`src/rtl/seg7_pkg.sv`:
```
`default_nettype none
// ============================================================================
//  Module      : seg7_pkg
//  Description : Shared types and constants for the 2-digit 7-segment count
//                scanner: scan FSM states, digit/segment vector types and the
//                active-high gfedcba glyph table.
//  Revision    : 1.0 - initial release
// ============================================================================
package seg7_pkg;

    // Scan FSM states; each digit is preceded by an all-off blanking slot.
    typedef enum logic [2:0] {
        ST_IDLE   = 3'd0,
        ST_BLANK0 = 3'd1,
        ST_SHOW0  = 3'd2,
        ST_BLANK1 = 3'd3,
        ST_SHOW1  = 3'd4
    } state_t;

    typedef logic [3:0] digit_t;
    typedef logic [6:0] seg_t;

    // Active-high segment patterns, bit order {g,f,e,d,c,b,a}.
    localparam seg_t SEG_DIGIT [0:9] = '{
        7'h3F, 7'h06, 7'h5B, 7'h4F, 7'h66,
        7'h6D, 7'h7D, 7'h07, 7'h7F, 7'h6F
    };

    localparam seg_t SEG_OFF = 7'h00;

endpackage : seg7_pkg
`default_nettype wire

```
`src/rtl/seg7_decoder.sv`:
```
`default_nettype none
// ============================================================================
//  Module      : seg7_decoder
//  Description : Combinational BCD digit to active-high 7-segment pattern.
//                Non-decimal codes (10..15) produce a dark digit.
//  Revision    : 1.0 - initial release
// ============================================================================
module seg7_decoder
    import seg7_pkg::*;
(
    input  logic [3:0] digit,
    output logic [6:0] seg
);

    // Table lookup; anything outside 0..9 stays blank.
    always_comb begin
        seg = SEG_OFF;
        case (digit)
            4'd0:    seg = SEG_DIGIT[0];
            4'd1:    seg = SEG_DIGIT[1];
            4'd2:    seg = SEG_DIGIT[2];
            4'd3:    seg = SEG_DIGIT[3];
            4'd4:    seg = SEG_DIGIT[4];
            4'd5:    seg = SEG_DIGIT[5];
            4'd6:    seg = SEG_DIGIT[6];
            4'd7:    seg = SEG_DIGIT[7];
            4'd8:    seg = SEG_DIGIT[8];
            4'd9:    seg = SEG_DIGIT[9];
            default: seg = SEG_OFF;
        endcase
    end

endmodule : seg7_decoder
`default_nettype wire

```
`src/rtl/seg7_count_scanner.sv`:
```
`default_nettype none
// ============================================================================
//  Module      : seg7_count_scanner
//  Description : Shows a 4-bit count (0..15) as two decimal digits on a
//                multiplexed 2-digit 7-segment display. A scan FSM walks
//                BLANK0 -> SHOW0 -> BLANK1 -> SHOW1; count_in is snapshotted
//                once per frame so the display never tears.
//                Optional macro LEADING_ZERO_BLANK_EN: dark tens digit when 0.
//  Revision    : 1.0 - initial release
// ============================================================================
module seg7_count_scanner #(
    parameter int CLK_DIV      = 4,
    parameter int BLANK_CYCLES = 1,
    parameter int ACTIVE_LOW   = 0
) (
    input  logic       clk,
    input  logic       rst,
    input  logic       enable,
    input  logic [3:0] count_in,
    output logic [6:0] seg,
    output logic       dp,
    output logic [1:0] an,
    output logic       frame_done
);
    import seg7_pkg::*;

    localparam int c_MAX_SLOT = (CLK_DIV > BLANK_CYCLES) ? CLK_DIV : BLANK_CYCLES;
    localparam int c_PW       = (c_MAX_SLOT > 1) ? $clog2(c_MAX_SLOT) : 1;
    localparam logic [c_PW-1:0] c_SHOW_LAST  = c_PW'(CLK_DIV - 1);
    localparam logic [c_PW-1:0] c_BLANK_LAST = c_PW'(BLANK_CYCLES - 1);

    state_t            r_state;
    state_t            w_next_state;
    logic [c_PW-1:0]   r_presc;
    logic [c_PW-1:0]   w_next_presc;
    digit_t            r_snap;
    digit_t            w_next_snap;
    seg_t              r_seg;
    seg_t              w_next_seg;
    logic [1:0]        r_an;
    logic [1:0]        w_next_an;
    logic              r_frame_done;
    logic              w_next_frame_done;
    logic              w_tens;
    digit_t            w_ones;
    digit_t            w_dec_in;
    seg_t              w_dec_seg;

    // Next-state / prescaler / snapshot; capture happens only on frame start.
    always_comb begin
        w_next_state = r_state;
        w_next_presc = r_presc + c_PW'(1);
        w_next_snap  = r_snap;
        case (r_state)
            ST_IDLE: begin
                w_next_presc = '0;
                if (enable) begin
                    w_next_state = ST_BLANK0;
                    w_next_snap  = count_in;
                end
            end
            ST_BLANK0: begin
                if (r_presc == c_BLANK_LAST) begin
                    w_next_state = ST_SHOW0;
                    w_next_presc = '0;
                end
            end
            ST_SHOW0: begin
                if (r_presc == c_SHOW_LAST) begin
                    w_next_state = ST_BLANK1;
                    w_next_presc = '0;
                end
            end
            ST_BLANK1: begin
                if (r_presc == c_BLANK_LAST) begin
                    w_next_state = ST_SHOW1;
                    w_next_presc = '0;
                end
            end
            ST_SHOW1: begin
                if (r_presc == c_SHOW_LAST) begin
                    w_next_presc = '0;
                    if (enable) begin
                        w_next_state = ST_BLANK0;
                        w_next_snap  = count_in;
                    end else begin
                        w_next_state = ST_IDLE;
                    end
                end
            end
            default: begin
                w_next_state = ST_IDLE;
                w_next_presc = '0;
            end
        endcase
    end

    // Split the upcoming snapshot into tens (0/1) and ones digits.
    always_comb begin
        w_tens   = (w_next_snap >= 4'd10);
        w_ones   = w_tens ? (w_next_snap - 4'd10) : w_next_snap;
        w_dec_in = (w_next_state == ST_SHOW1) ? {3'b000, w_tens} : w_ones;
    end

    seg7_decoder u_decoder (
        .digit (w_dec_in),
        .seg   (w_dec_seg)
    );

    // Output values for the upcoming state, so the registered outputs line up with it.
    always_comb begin
        w_next_an  = 2'b00;
        w_next_seg = SEG_OFF;
        case (w_next_state)
            ST_SHOW0: begin
                w_next_an  = 2'b01;
                w_next_seg = w_dec_seg;
            end
            ST_SHOW1: begin
`ifdef LEADING_ZERO_BLANK_EN
                if (w_tens) begin
                    w_next_an  = 2'b10;
                    w_next_seg = w_dec_seg;
                end
`else
                w_next_an  = 2'b10;
                w_next_seg = w_dec_seg;
`endif
            end
            default: begin
                w_next_an  = 2'b00;
                w_next_seg = SEG_OFF;
            end
        endcase
        w_next_frame_done = (w_next_state == ST_SHOW1) && (w_next_presc == c_SHOW_LAST);
    end

    // State and registered active-high outputs; async reset blanks the display at once.
    always_ff @(posedge clk or posedge rst) begin
        if (rst) begin
            r_state      <= ST_IDLE;
            r_presc      <= '0;
            r_snap       <= '0;
            r_seg        <= SEG_OFF;
            r_an         <= 2'b00;
            r_frame_done <= 1'b0;
        end else begin
            r_state      <= w_next_state;
            r_presc      <= w_next_presc;
            r_snap       <= w_next_snap;
            r_seg        <= w_next_seg;
            r_an         <= w_next_an;
            r_frame_done <= w_next_frame_done;
        end
    end

    assign frame_done = r_frame_done;

    generate
        if (ACTIVE_LOW != 0) begin : g_active_low
            assign seg = ~r_seg;
            assign an  = ~r_an;
            assign dp  = 1'b1;
        end else begin : g_active_high
            assign seg = r_seg;
            assign an  = r_an;
            assign dp  = 1'b0;
        end
    endgenerate

endmodule : seg7_count_scanner
`default_nettype wire

```
`config.mk`:
```
export PLATFORM = ihp-sg13g2
export DESIGN_NAME = seg7_count_scanner
export DESIGN_NICKNAME = d
export VERILOG_FILES = /design/src/rtl/seg7_pkg.sv /design/src/rtl/seg7_decoder.sv /design/src/rtl/seg7_count_scanner.sv
export SDC_FILE = /design/constraint.sdc
export NUM_CORES = 1
export LEC_CHECK = 0
export BUFFER_PORTS_ARGS = -buffer_cell sg13g2_buf_2
export CAP_MARGIN = 5
export CORE_MARGIN = 25
export CORE_UTILIZATION = 53
export CTS_BUF_LIST = sg13g2_buf_4 sg13g2_buf_8
export DETAILED_ROUTE_END_ITERATION = 6
export PLACE_DENSITY = 0.88
export SLEW_MARGIN = 20
export SYNTH_ARGS = -nofsm -noshare
export SYNTH_HDL_FRONTEND = slang
export SYNTH_SLANG_ARGS = --single-unit
```
`constraint.sdc`:
```
create_clock -name clk -period 1.2 [get_ports clk]
set_input_delay 0.06 -clock clk [delete_from_list [all_inputs] [get_ports clk]]
set_output_delay 0.06 -clock clk [all_outputs]
set_load 0.005 [all_outputs]
```
==> results.cfg, run 1 <==
[detailed_routing]
dr.pass1.iters = 4
vias = 1422
drc = 0
drt-initial-drc-count = 175
antenna_left = 0
wl_mm = 5.33
avgRoutedWirePerCell_um = 25.7
avgViaCountPerCell = 6.87

[sta]
hold_violations = 0
finalSetupViolCount = 5
fmax_mhz = 801
tightest_slew_ps = 208
skew_ps = 5.89
grt_setup_unrepaired = true
min_period_ps = 1250
drv_fanout = 0
drv_slew = 0
slew_headroom = 0.917
period_share = 1.04
finalWorstSetupSlack_ps = -49.0
setup_tns_ps = -103

[power]
powerDensity_mw_per_mm2 = 1220
vdd_drop_max_mv = 8.23
p_leak_nw = 91.8

[global_routing]
grt_pass1_wl_mm = 7.14
overflow = 0
antenna_found_initial = 0
grt_max_degree = 9
grt_pass1_vias = 1179
track_usage = 0.0493

[critical_path]
crit_path_end_kind = flip-flop
r2r_slack_ps = -50
worstPathMaxFanout = 6
reg2reg_from = r_state[0]$_DFF_PP0_
reg2reg_depth = 10
path_class = flip-flop to flip-flop
crit_required_ps = 1250
cp.arrival_ps = 1300
r2r-end = seg[3]$_DFF_PP0_
crit_path_start_kind = flip-flop

[clocking]
cts_buffers = 5
cts_root_buf = buf_4
clkTransAtPathRegs_ps = 40
cts_buffer_depth = 2
cts_tree = done
clk_latency_ps = 190
postCtsHoldBufs = 0
cts_sinks = 18
cts.htree.levels = 2

[die]
core-area_sq_mm = 0.00386
initial_core_util = 0.569
placementRows = 16
io_pins = 18
tapCellCount = 0
die_y_um = 114
dieArea_sq_mm = 0.0131
fp.dieW_um = 114

[logic_synthesis]
ys.flop_type = dfrbpq_1
synth-seq-area-share = 0.402
avgSynthCellArea_sq_um = 14.7
yosysWarningCount = 1
syn_inst = 149
ys_types = 30
synth-seq-cells = 18
synth_nets = 156
synth.cell_area_sq_mm = 0.00220

[place]
numPlacedInstances = 179
placed_area_sq_mm = 0.00238
gp_congestion = 0.479
dp_worst_setup_slack_ps = -29.5
io_buffers = 16
hpwl_mm = 3.34

[final_layout]
n_fill_cell = 169
num_antenna_cells = 0
final_cells = 207
design_area_sq_mm = 0.00274
area_delta_synth_final_pct = 24.9
fin_util = 0.710
nets = 214
drive_above_1_share = 0.251

[job]
max-cap-violations = 0

[min_path]
hold_path_class = input port to async pin

[status]
violations = negative setup slack
status = finished, violations left
[registers in the layout (all words and copies together), names as in the netlist]
signal / cells
an: 2
r_state: 2
frame_done: 1
r_presc: 2
r_snap: 4
seg: 7
[power breakdown]
part           total, mW  internal [mW]  switching (mW)
clock network      0.291          0.158           0.134
logic               1.74          0.813           0.923
registers           1.32           1.21           0.111
total               3.34           2.18            1.17
[placed cells by master (no fill, tap or decap), types with 6 or more instances in the layout]
master    instances
o21ai_1          14
a21oi_1           9
buf_2            24
nand3_1          10
nand2_1           8
nand2b_1          8
buf_1            30
nor2b_1           6
nor3_1            7
inv_1             9
dfrbpq_1         16
buf_4             7
[cell type report]
type	count	area, sq um	area share
Clock buffer	5	72.6	0.0265
Sequential cell	18	885	0.323
Inverter	8	45.4	0.0165
Multi-Input combinational cell	113	1160	0.424
Tie cell	1	7.26	0.00265
Timing Repair Buffer	60	559	0.204
Clock inverter	2	10.9	0.00397
[cell families (layout without fill, tap and decap cells)]
logic type / count (synthesis) / count (layout) / share of synthesized area
AND/OR/NAND/NOR: 70 / 70 / 0.296
AO/OA/AOI/OAI: 38 / 38 / 0.180
flip-flops: 18 / 18 / 0.402
buffers and inverters: 17 / 75 / 0.0826
XOR/XNOR: 3 / 3 / 0.0198
multiplexers: 2 / 2 / 0.0165
other: 1 / 1 / 0.00331
[worst max-delay path: stages, from the launching register on]
cell	delay, ps
dfrbpq_2	200
nor2_2	90
buf_2	120
a22oi_1	100
nor2_1	130
nor2b_2	70
inv_2	60
buf_2	90
nor3_1	50
o21ai_1	130
nand3_1	100
[per-layer routing]
metal,track usage,routed length (um)
Metal4,0.00739,774
Metal5,0,11
Metal2,0.127,2250
Metal3,0.0706,2290
[Yosys cell counts (2+ instances only)]
master / instances / area share
a221oi_1: 5 / 0.033
nand2_1: 9 / 0.030
buf_2: 3 / 0.012
dfrbpq_1: 18 / 0.40
and3_1: 4 / 0.023
nand2_2: 3 / 0.015
nor3_1: 8 / 0.033
nor2b_1: 7 / 0.029
inv_1: 7 / 0.017
o21ai_1: 14 / 0.058
nor2_1: 6 / 0.020
mux2_1: 2 / 0.017
buf_1: 2 / 0.0066
nand3_1: 10 / 0.041
buf_8: 4 / 0.043
nand2b_1: 8 / 0.033
a21oi_1: 12 / 0.050
or2_1: 3 / 0.012
xnor2_1: 3 / 0.020
and2_1: 3 / 0.012
nand4_1: 5 / 0.025
a22oi_1: 2 / 0.0099
a21o_1: 4 / 0.023
[stage by stage]
stage               power (mW)  hold slack (ps)
floorplan                 2.29              185
global placement          2.59              284
detailed placement        2.64              283
CTS                       3.04              112
global route              3.54              193
finish                    3.34              187
[what timing repair did]
| action | in CTS | in global routing |
|---|---|---|
| setup endpoints to repair | 2 | 7 |
| gates resized for setup | 7 | 19 |
| pin swaps | 4 | 12 |
| setup buffers | 6 | 16 |
| gates cloned | 0 | 0 |
[worst max-delay path by stage]
| stage | to | start |
|---|---|---|
| 3_3_place_gp | seg[4]$_DFF_PP0_ | r_state[1]$_DFF_PP0_ |
| 3_5_place_dp | seg[4]$_DFF_PP0_ | r_state[1]$_DFF_PP0_ |
| 5_1_grt | seg[3]$_DFF_PP0_ | r_state[0]$_DFF_PP0_ |
| 2_1_floorplan | seg[4]$_DFF_PP0_ | r_state[1]$_DFF_PP0_ |
| 4_1_cts | seg[4]$_DFF_PP0_ | r_state[0]$_DFF_PP0_ |
| 6_report | seg[3]$_DFF_PP0_ | r_state[0]$_DFF_PP0_ |
No activity file was read; power rests on OpenSTA's default activity.
==> inputs of run 2 (changes only) <==
- CORE_AREA: not set -> 25 25 88 91
- CORE_MARGIN: 25 -> not set
- CORE_UTILIZATION: 53 -> not set
- DIE_AREA: not set -> 0 0 113 116
- PLACE_DENSITY: 0.88 -> 0.79
- SYNTH_HIERARCHICAL: not set -> 1
==> run 2 against run 1 <==
Against the previous run:
- the flow still finishes with violations (negative setup slack)
- worst setup slack worse by 240 ps
- cell count down 19%
- clock-buffer cell count unchanged
- synthesized cell count down 32%
- global-route usage down 0.78 points
- sequential share of layout area up 5.2 points
- clock skew about the same
- wire length down 30%
- core utilization down 12 points
- maximum frequency down 16%
- cell area down 13%
==> results.cfg, run 2 <==
[sta]
skew_ps = 6.24
tightest_slew_ps = 225
period_share = 1.24
hold_violations = 0
grt_setup_unrepaired = true
drv_slew = 0
slew_headroom = 0.910
setup_tns_ps = -1710
finalWorstSetupSlack_ps = -286
drv_fanout = 0
finalSetupViolCount = 7
min_period_ps = 1490
fmax_mhz = 673

[die]
core-area_sq_mm = 0.00401
initial_core_util = 0.433
fp.dieW_um = 113
io_pins = 18
tapCellCount = 0
dieArea_sq_mm = 0.0131
placementRows = 17
die_y_um = 116

[clocking]
cts_tree = done
clk_latency_ps = 180
postCtsHoldBufs = 0
cts_buffers = 5
clkTransAtPathRegs_ps = 40
cts.htree.levels = 2
cts_sinks = 18
cts_buffer_depth = 2
cts_root_buf = buf_4

[place]
hpwl_mm = 2.64
gp_congestion = 0.490
io_buffers = 16

[critical_path]
crit_required_ps = 1270
r2r_slack_ps = -290
r2r-end = seg[1]$_DFF_PP0_
crit_path_end_kind = flip-flop
reg2reg_from = r_presc[1]$_DFF_PP0_
cp.arrival_ps = 1550
path_class = flip-flop to flip-flop
worstPathMaxFanout = 4
reg2reg_depth = 12
crit_path_start_kind = flip-flop

[final_layout]
largest_reg_flops = 7
num_antenna_cells = 0
n_fill_cell = 206
area_delta_synth_final_pct = 36.8
drive_above_1_share = 0.357
final_cell_mix = buf_1 (33), buf_2 (26), dfrbpq_1 (13)
register_area_sq_um = 891
multi_input_area_sq_um = 787
final_common_cell = buf_1
nets = 175

[detailed_routing]
wl_mm = 3.72
avgRoutedWirePerCell_um = 22.1
antenna_left = 0
drc = 0
avgViaCountPerCell = 5.58
vias = 938
drt-initial-drc-count = 115
dr.pass1.iters = 4

[job]
max-cap-violations = 0

[min_path]
holdPathStages = 2
min_from = count_in[0]
min_to = r_snap[0]$_DFF_PP0_
hold_path_class = input port to flip-flop

[logic_synthesis]
synth_top_cell_area_share = 0.507
synth_nets = 108
syn_inst = 101
synth_top_cell_by_area = dfrbpq_1
synth.cell_area_sq_mm = 0.00174
yosysWarningCount = 4
ys_types = 27
yosys-top-cells-count = dfrbpq_1 (18), nor2b_1 (13), o21ai_1 (9)
ys.flop_type = dfrbpq_1
avgSynthCellArea_sq_um = 17.2
synthTopCellsByArea = dfrbpq_1 (51%), nor2b_1 (6.8%), o21ai_1 (4.7%), mux2_1 (4.2%), nor2_1 (2.9%)
synth-seq-cells = 18
synth-seq-area-share = 0.507
yosysMostFrequentCell = dfrbpq_1

[global_routing]
grt_max_degree = 9
overflow = 0
track_usage = 0.0415
grt_pass1_wl_mm = 5.94
grt_pass1_vias = 954
antenna_found_initial = 0

[status]
status = finished, violations left
violations = negative setup slack
## run 2: worst max-delay path by stage
stage,from,depth (start not counted),slack [ps],endpoint
after CTS,r_presc[1]$_DFF_PP0_,11,-200,seg[5]$_DFF_PP0_
final,r_presc[1]$_DFF_PP0_,12,-290,seg[1]$_DFF_PP0_
after detailed placement,r_presc[1]$_DFF_PP0_,11,-300,seg[3]$_DFF_PP0_
after global placement,r_presc[1]$_DFF_PP0_,11,-230,seg[3]$_DFF_PP0_
after global routing,r_presc[1]$_DFF_PP0_,11,-420,seg[3]$_DFF_PP0_
after floorplan,an[1]$_DFF_PP0_,9,-240,seg[0]$_DFF_PP0_
## run 2: final cells by class
type,count,area share
Clock buffer,5,0.0305
Timing Repair Buffer,64,0.242
Clock inverter,2,0.00458
Inverter,6,0.0145
Multi-Input combinational cell,72,0.331
Tie cell,1,0.00305
Sequential cell,18,0.375
## run 2: critical path, cell delays in order, from the launching register on
cell,delay (ps)
dfrbpq_2,200
buf_8,80
nor2_2,80
nand2_2,60
o21ai_1,190
nand2_1,100
o21ai_1,150
buf_2,130
nor2b_2,110
buf_1,80
o21ai_1,60
and2_1,80
nor2b_1,60
## run 2: metal layers
metal | track usage | wire length, um | up-vias | share of wire
Metal5 | 0 | 0 | - | 0
Metal4 | 0.000703 | 246 | 0 | 0.066
Metal3 | 0.0518 | 1260 | 45 | 0.34
Metal2 | 0.121 | 2220 | 411 | 0.60
Metal1 | - | - | 482 | -
## run 2: timing repair
action | in CTS | in global routing
setup endpoints to repair | 7 | 8
pin swaps | 11 | 12
cloned | 0 | 0
gates resized for setup | 7 | 11
setup buffers | 17 | 8
## run 2: cells by family after synthesis
kind of cell	synth area share
DFF	0.507
AOI/OAI and AO/OA	0.0804
muxes	0.0532
and+or+nand+nor	0.260
other	0.00418
buffers and inverters	0.0616
xor gates and xnor gates	0.0334
## run 2: per-stage QoR
stage	utilization	setup WS (ps)	cells	hold WS, ps	area, sq um
6_report	0.593	-286	168	87.6	2380
5_1_grt	0.593	-424	168	84.9	2380
4_1_cts	0.569	-204	164	88.3	2280
3_5_place_dp	0.513	-301	141	279	2060
3_3_place_gp	0.513	-233	141	283	2060
2_1_floorplan	-	-244	101	159	1770
Power of run 2 is left out: the tool's default activity adds up to more than one toggle a clock period on the data nets, which glitch-free logic cannot reach.
==> inputs of run 3 (changes only) <==
- ABC_AREA: not set -> 1
- PLACE_DENSITY: 0.79 -> 0.83
==> run 3 against run 2 <==
Against the previous run:
- the flow still finishes with violations (negative setup slack)
- core utilization increased by 2.3 points
- area after synthesis increased by 6.7%
- cell count increased by 21%
- global-route usage decreased by 0.078 points
- flip-flop and latch count unchanged
- critical path depth increased by 1
- wire length increased by 0.19%
- synthesized cell count increased by 37%
- die area unchanged
- worst setup slack improved by 74 ps
- clock skew decreased by 2.9 ps
- critical path type unchanged
- critical endpoint is now seg[6]$_DFF_PP0_
==> results.cfg, run 3 <==
[final_layout]
final_cell_mix = buf_1 (38), inv_1 (28), buf_2 (23)
largest_reg_flops = 7
n_fill_cell = 214
num_antenna_cells = 0
drive_above_1_share = 0.333
nets = 210
area_delta_synth_final_pct = 33.2
design_area_sq_mm = 0.00247
register_area_sq_um = 887
multi_input_area_sq_um = 818
final_common_cell = buf_1

[logic_synthesis]
synthTopCellsByArea = dfrbpq_1 (48%), nand2_1 (11%), inv_1 (7.9%), nand2_2 (4.7%), a21oi_1 (4.4%)
yosysMostFrequentCell = nand2_1
ys_types = 22
syn_inst = 138
avgSynthCellArea_sq_um = 13.4
yosysWarningCount = 4
synth_top_cell_area_share = 0.476
synth_top_cell_by_area = dfrbpq_1
yosys-top-cells-count = nand2_1 (28), inv_1 (27), dfrbpq_1 (18)
ys.flop_type = dfrbpq_1
synth.cell_area_sq_mm = 0.00185
synth_nets = 145
synth-seq-area-share = 0.476
synth-seq-cells = 18

[place]
hpwl_mm = 2.83
placed_area_sq_mm = 0.00225
gp_congestion = 0.498
io_buffers = 16

[clocking]
cts_root_buf = buf_4
clk_latency_ps = 180
cts_sinks = 18
cts.htree.levels = 2
clkTransAtPathRegs_ps = 40
cts_tree = done
cts_buffers = 5
cts_buffer_depth = 2

[critical_path]
crit_family = simple AND/OR/NAND/NOR gates
cp.arrival_ps = 1470
worstPathMaxFanout = 6
crit_path_start_kind = flip-flop
crit_buf_inv = 4
crit_path_end_kind = flip-flop
path_class = flip-flop to flip-flop
r2r_slack_ps = -210
max_stage_delay_ps = 190
cp_cell_sequence = nor3_2 > nand2_2 > buf_2 > o21ai_1 > nand2_1 > nand2_2 > buf_1 > a21oi_2 > buf_1 > o21ai_1 > nand2_1 > inv_1 > a21oi_1
crit_required_ps = 1260
crit_slowest_cell = dfrbpq_2

[detailed_routing]
drt-initial-drc-count = 80
antenna_left = 0
vias = 1047
avgRoutedWirePerCell_um = 18.3
avgViaCountPerCell = 5.13
wl_mm = 3.73
drc = 0
dr.pass1.iters = 4

[die]
fp.dieW_um = 113
die_y_um = 116
core-area_sq_mm = 0.00401
io_pins = 18
tapCellCount = 0
dieArea_sq_mm = 0.0131
placementRows = 17
initial_core_util = 0.462

[sta]
hold_violations = 0
period_share = 1.18
tightest_slew_ps = 227
slew_headroom = 0.910
finalWorstSetupSlack_ps = -212
min_period_ps = 1410
drv_fanout = 0
drv_slew = 0
skew_ps = 3.29
fmax_mhz = 708
finalSetupViolCount = 7
grt_setup_unrepaired = true

[status]
violations = negative setup slack
status = finished, violations left

[job]
max-cap-violations = 0

[global_routing]
grt_max_degree = 9
antenna_found_initial = 0
track_usage = 0.0407
grt_pass1_vias = 947
overflow = 0
grt_pass1_wl_mm = 5.86

[min_path]
hold_path_class = input port to flip-flop
[run 3: cell types whose count changed after synthesis, moves of 3 or more]
cell     change
mux2_1       -4
inv_1       +21
and2_1       -4
nand2_1     +24
o21ai_1      -4
inv_2        +3
nand2_2      +6
a21oi_1      +7
nor2b_1      -9
[run 3: worst reg2reg max path, stage by stage, from the launching register on]
cell and delay, ps:
dfrbpq_2 190, nor3_2 110, nand2_2 120, buf_2 110, o21ai_1 130, nand2_1 90
nand2_2 60, buf_1 90, a21oi_2 70, buf_1 80, o21ai_1 100, nand2_1 70
inv_1 30, a21oi_1 30
[run 3: cell type report]
type / instances / area share
Multi-Input combinational cell: 85 / 0.331
Inverter: 31 / 0.0742
Tie cell: 1 / 0.00294
Sequential cell: 18 / 0.359
Clock buffer: 5 / 0.0294
Clock inverter: 3 / 0.00661
Timing Repair Buffer: 61 / 0.196
[run 3: kinds of logic after synthesis]
| logic type | synth area share |
|---|---|
| other | 0.00391 |
| AOI/OAI and AO/OA | 0.0832 |
| buffers and inverters | 0.110 |
| and+or+nand+nor | 0.328 |
| DFF | 0.476 |
[run 3: repair_timing]
item / 4_1_cts / 5_1_grt
pin swaps: 12 / 15
resized for setup: 7 / 11
endpoints found under the setup margin: 7 / 7
setup buffers: 5 / 6
hold buffers: 0 / 0
[run 3: path summary, 6_finish.rpt]
check,start,endpoint,cells after the start
max,r_state[1]$_DFF_PP0_,seg[6]$_DFF_PP0_,13
min,count_in[1],r_snap[1]$_DFF_PP0_,3
max reg2reg,r_state[1]$_DFF_PP0_,seg[6]$_DFF_PP0_,13
min reg2reg,r_snap[1]$_DFF_PP0_,r_snap[1]$_DFF_PP0_,2
max in group asynchronous,rst,r_state[0]$_DFF_PP0_,3
min in group asynchronous,rst,r_presc[0]$_DFF_PP0_,2
[run 3: metrics by stage]
step | hold slack [ps] | cells | setup slack (ps) | util | TNS [ps]
6_report | 105 | 204 | -212 | 0.616 | -1350
5_1_grt | 118 | 204 | -352 | 0.616 | -2250
4_1_cts | 106 | 198 | -156 | 0.597 | -930
3_5_place_dp | 284 | 185 | -162 | 0.561 | -905
3_3_place_gp | 281 | 185 | -86.8 | 0.561 | -429
2_1_floorplan | 187 | 138 | -75.8 | - | -239
[run 3: metal layers]
| layer | up-vias | track usage | routed length (um) |
|---|---|---|---|
| Metal1 | 558 | - | - |
| Metal3 | 45 | 0.0493 | 1220 |
| Metal4 | 0 | 0 | 192 |
| Metal5 | - | 0 | 0 |
| Metal2 | 444 | 0.121 | 2320 |
Power of run 3 is left out for the same reason.
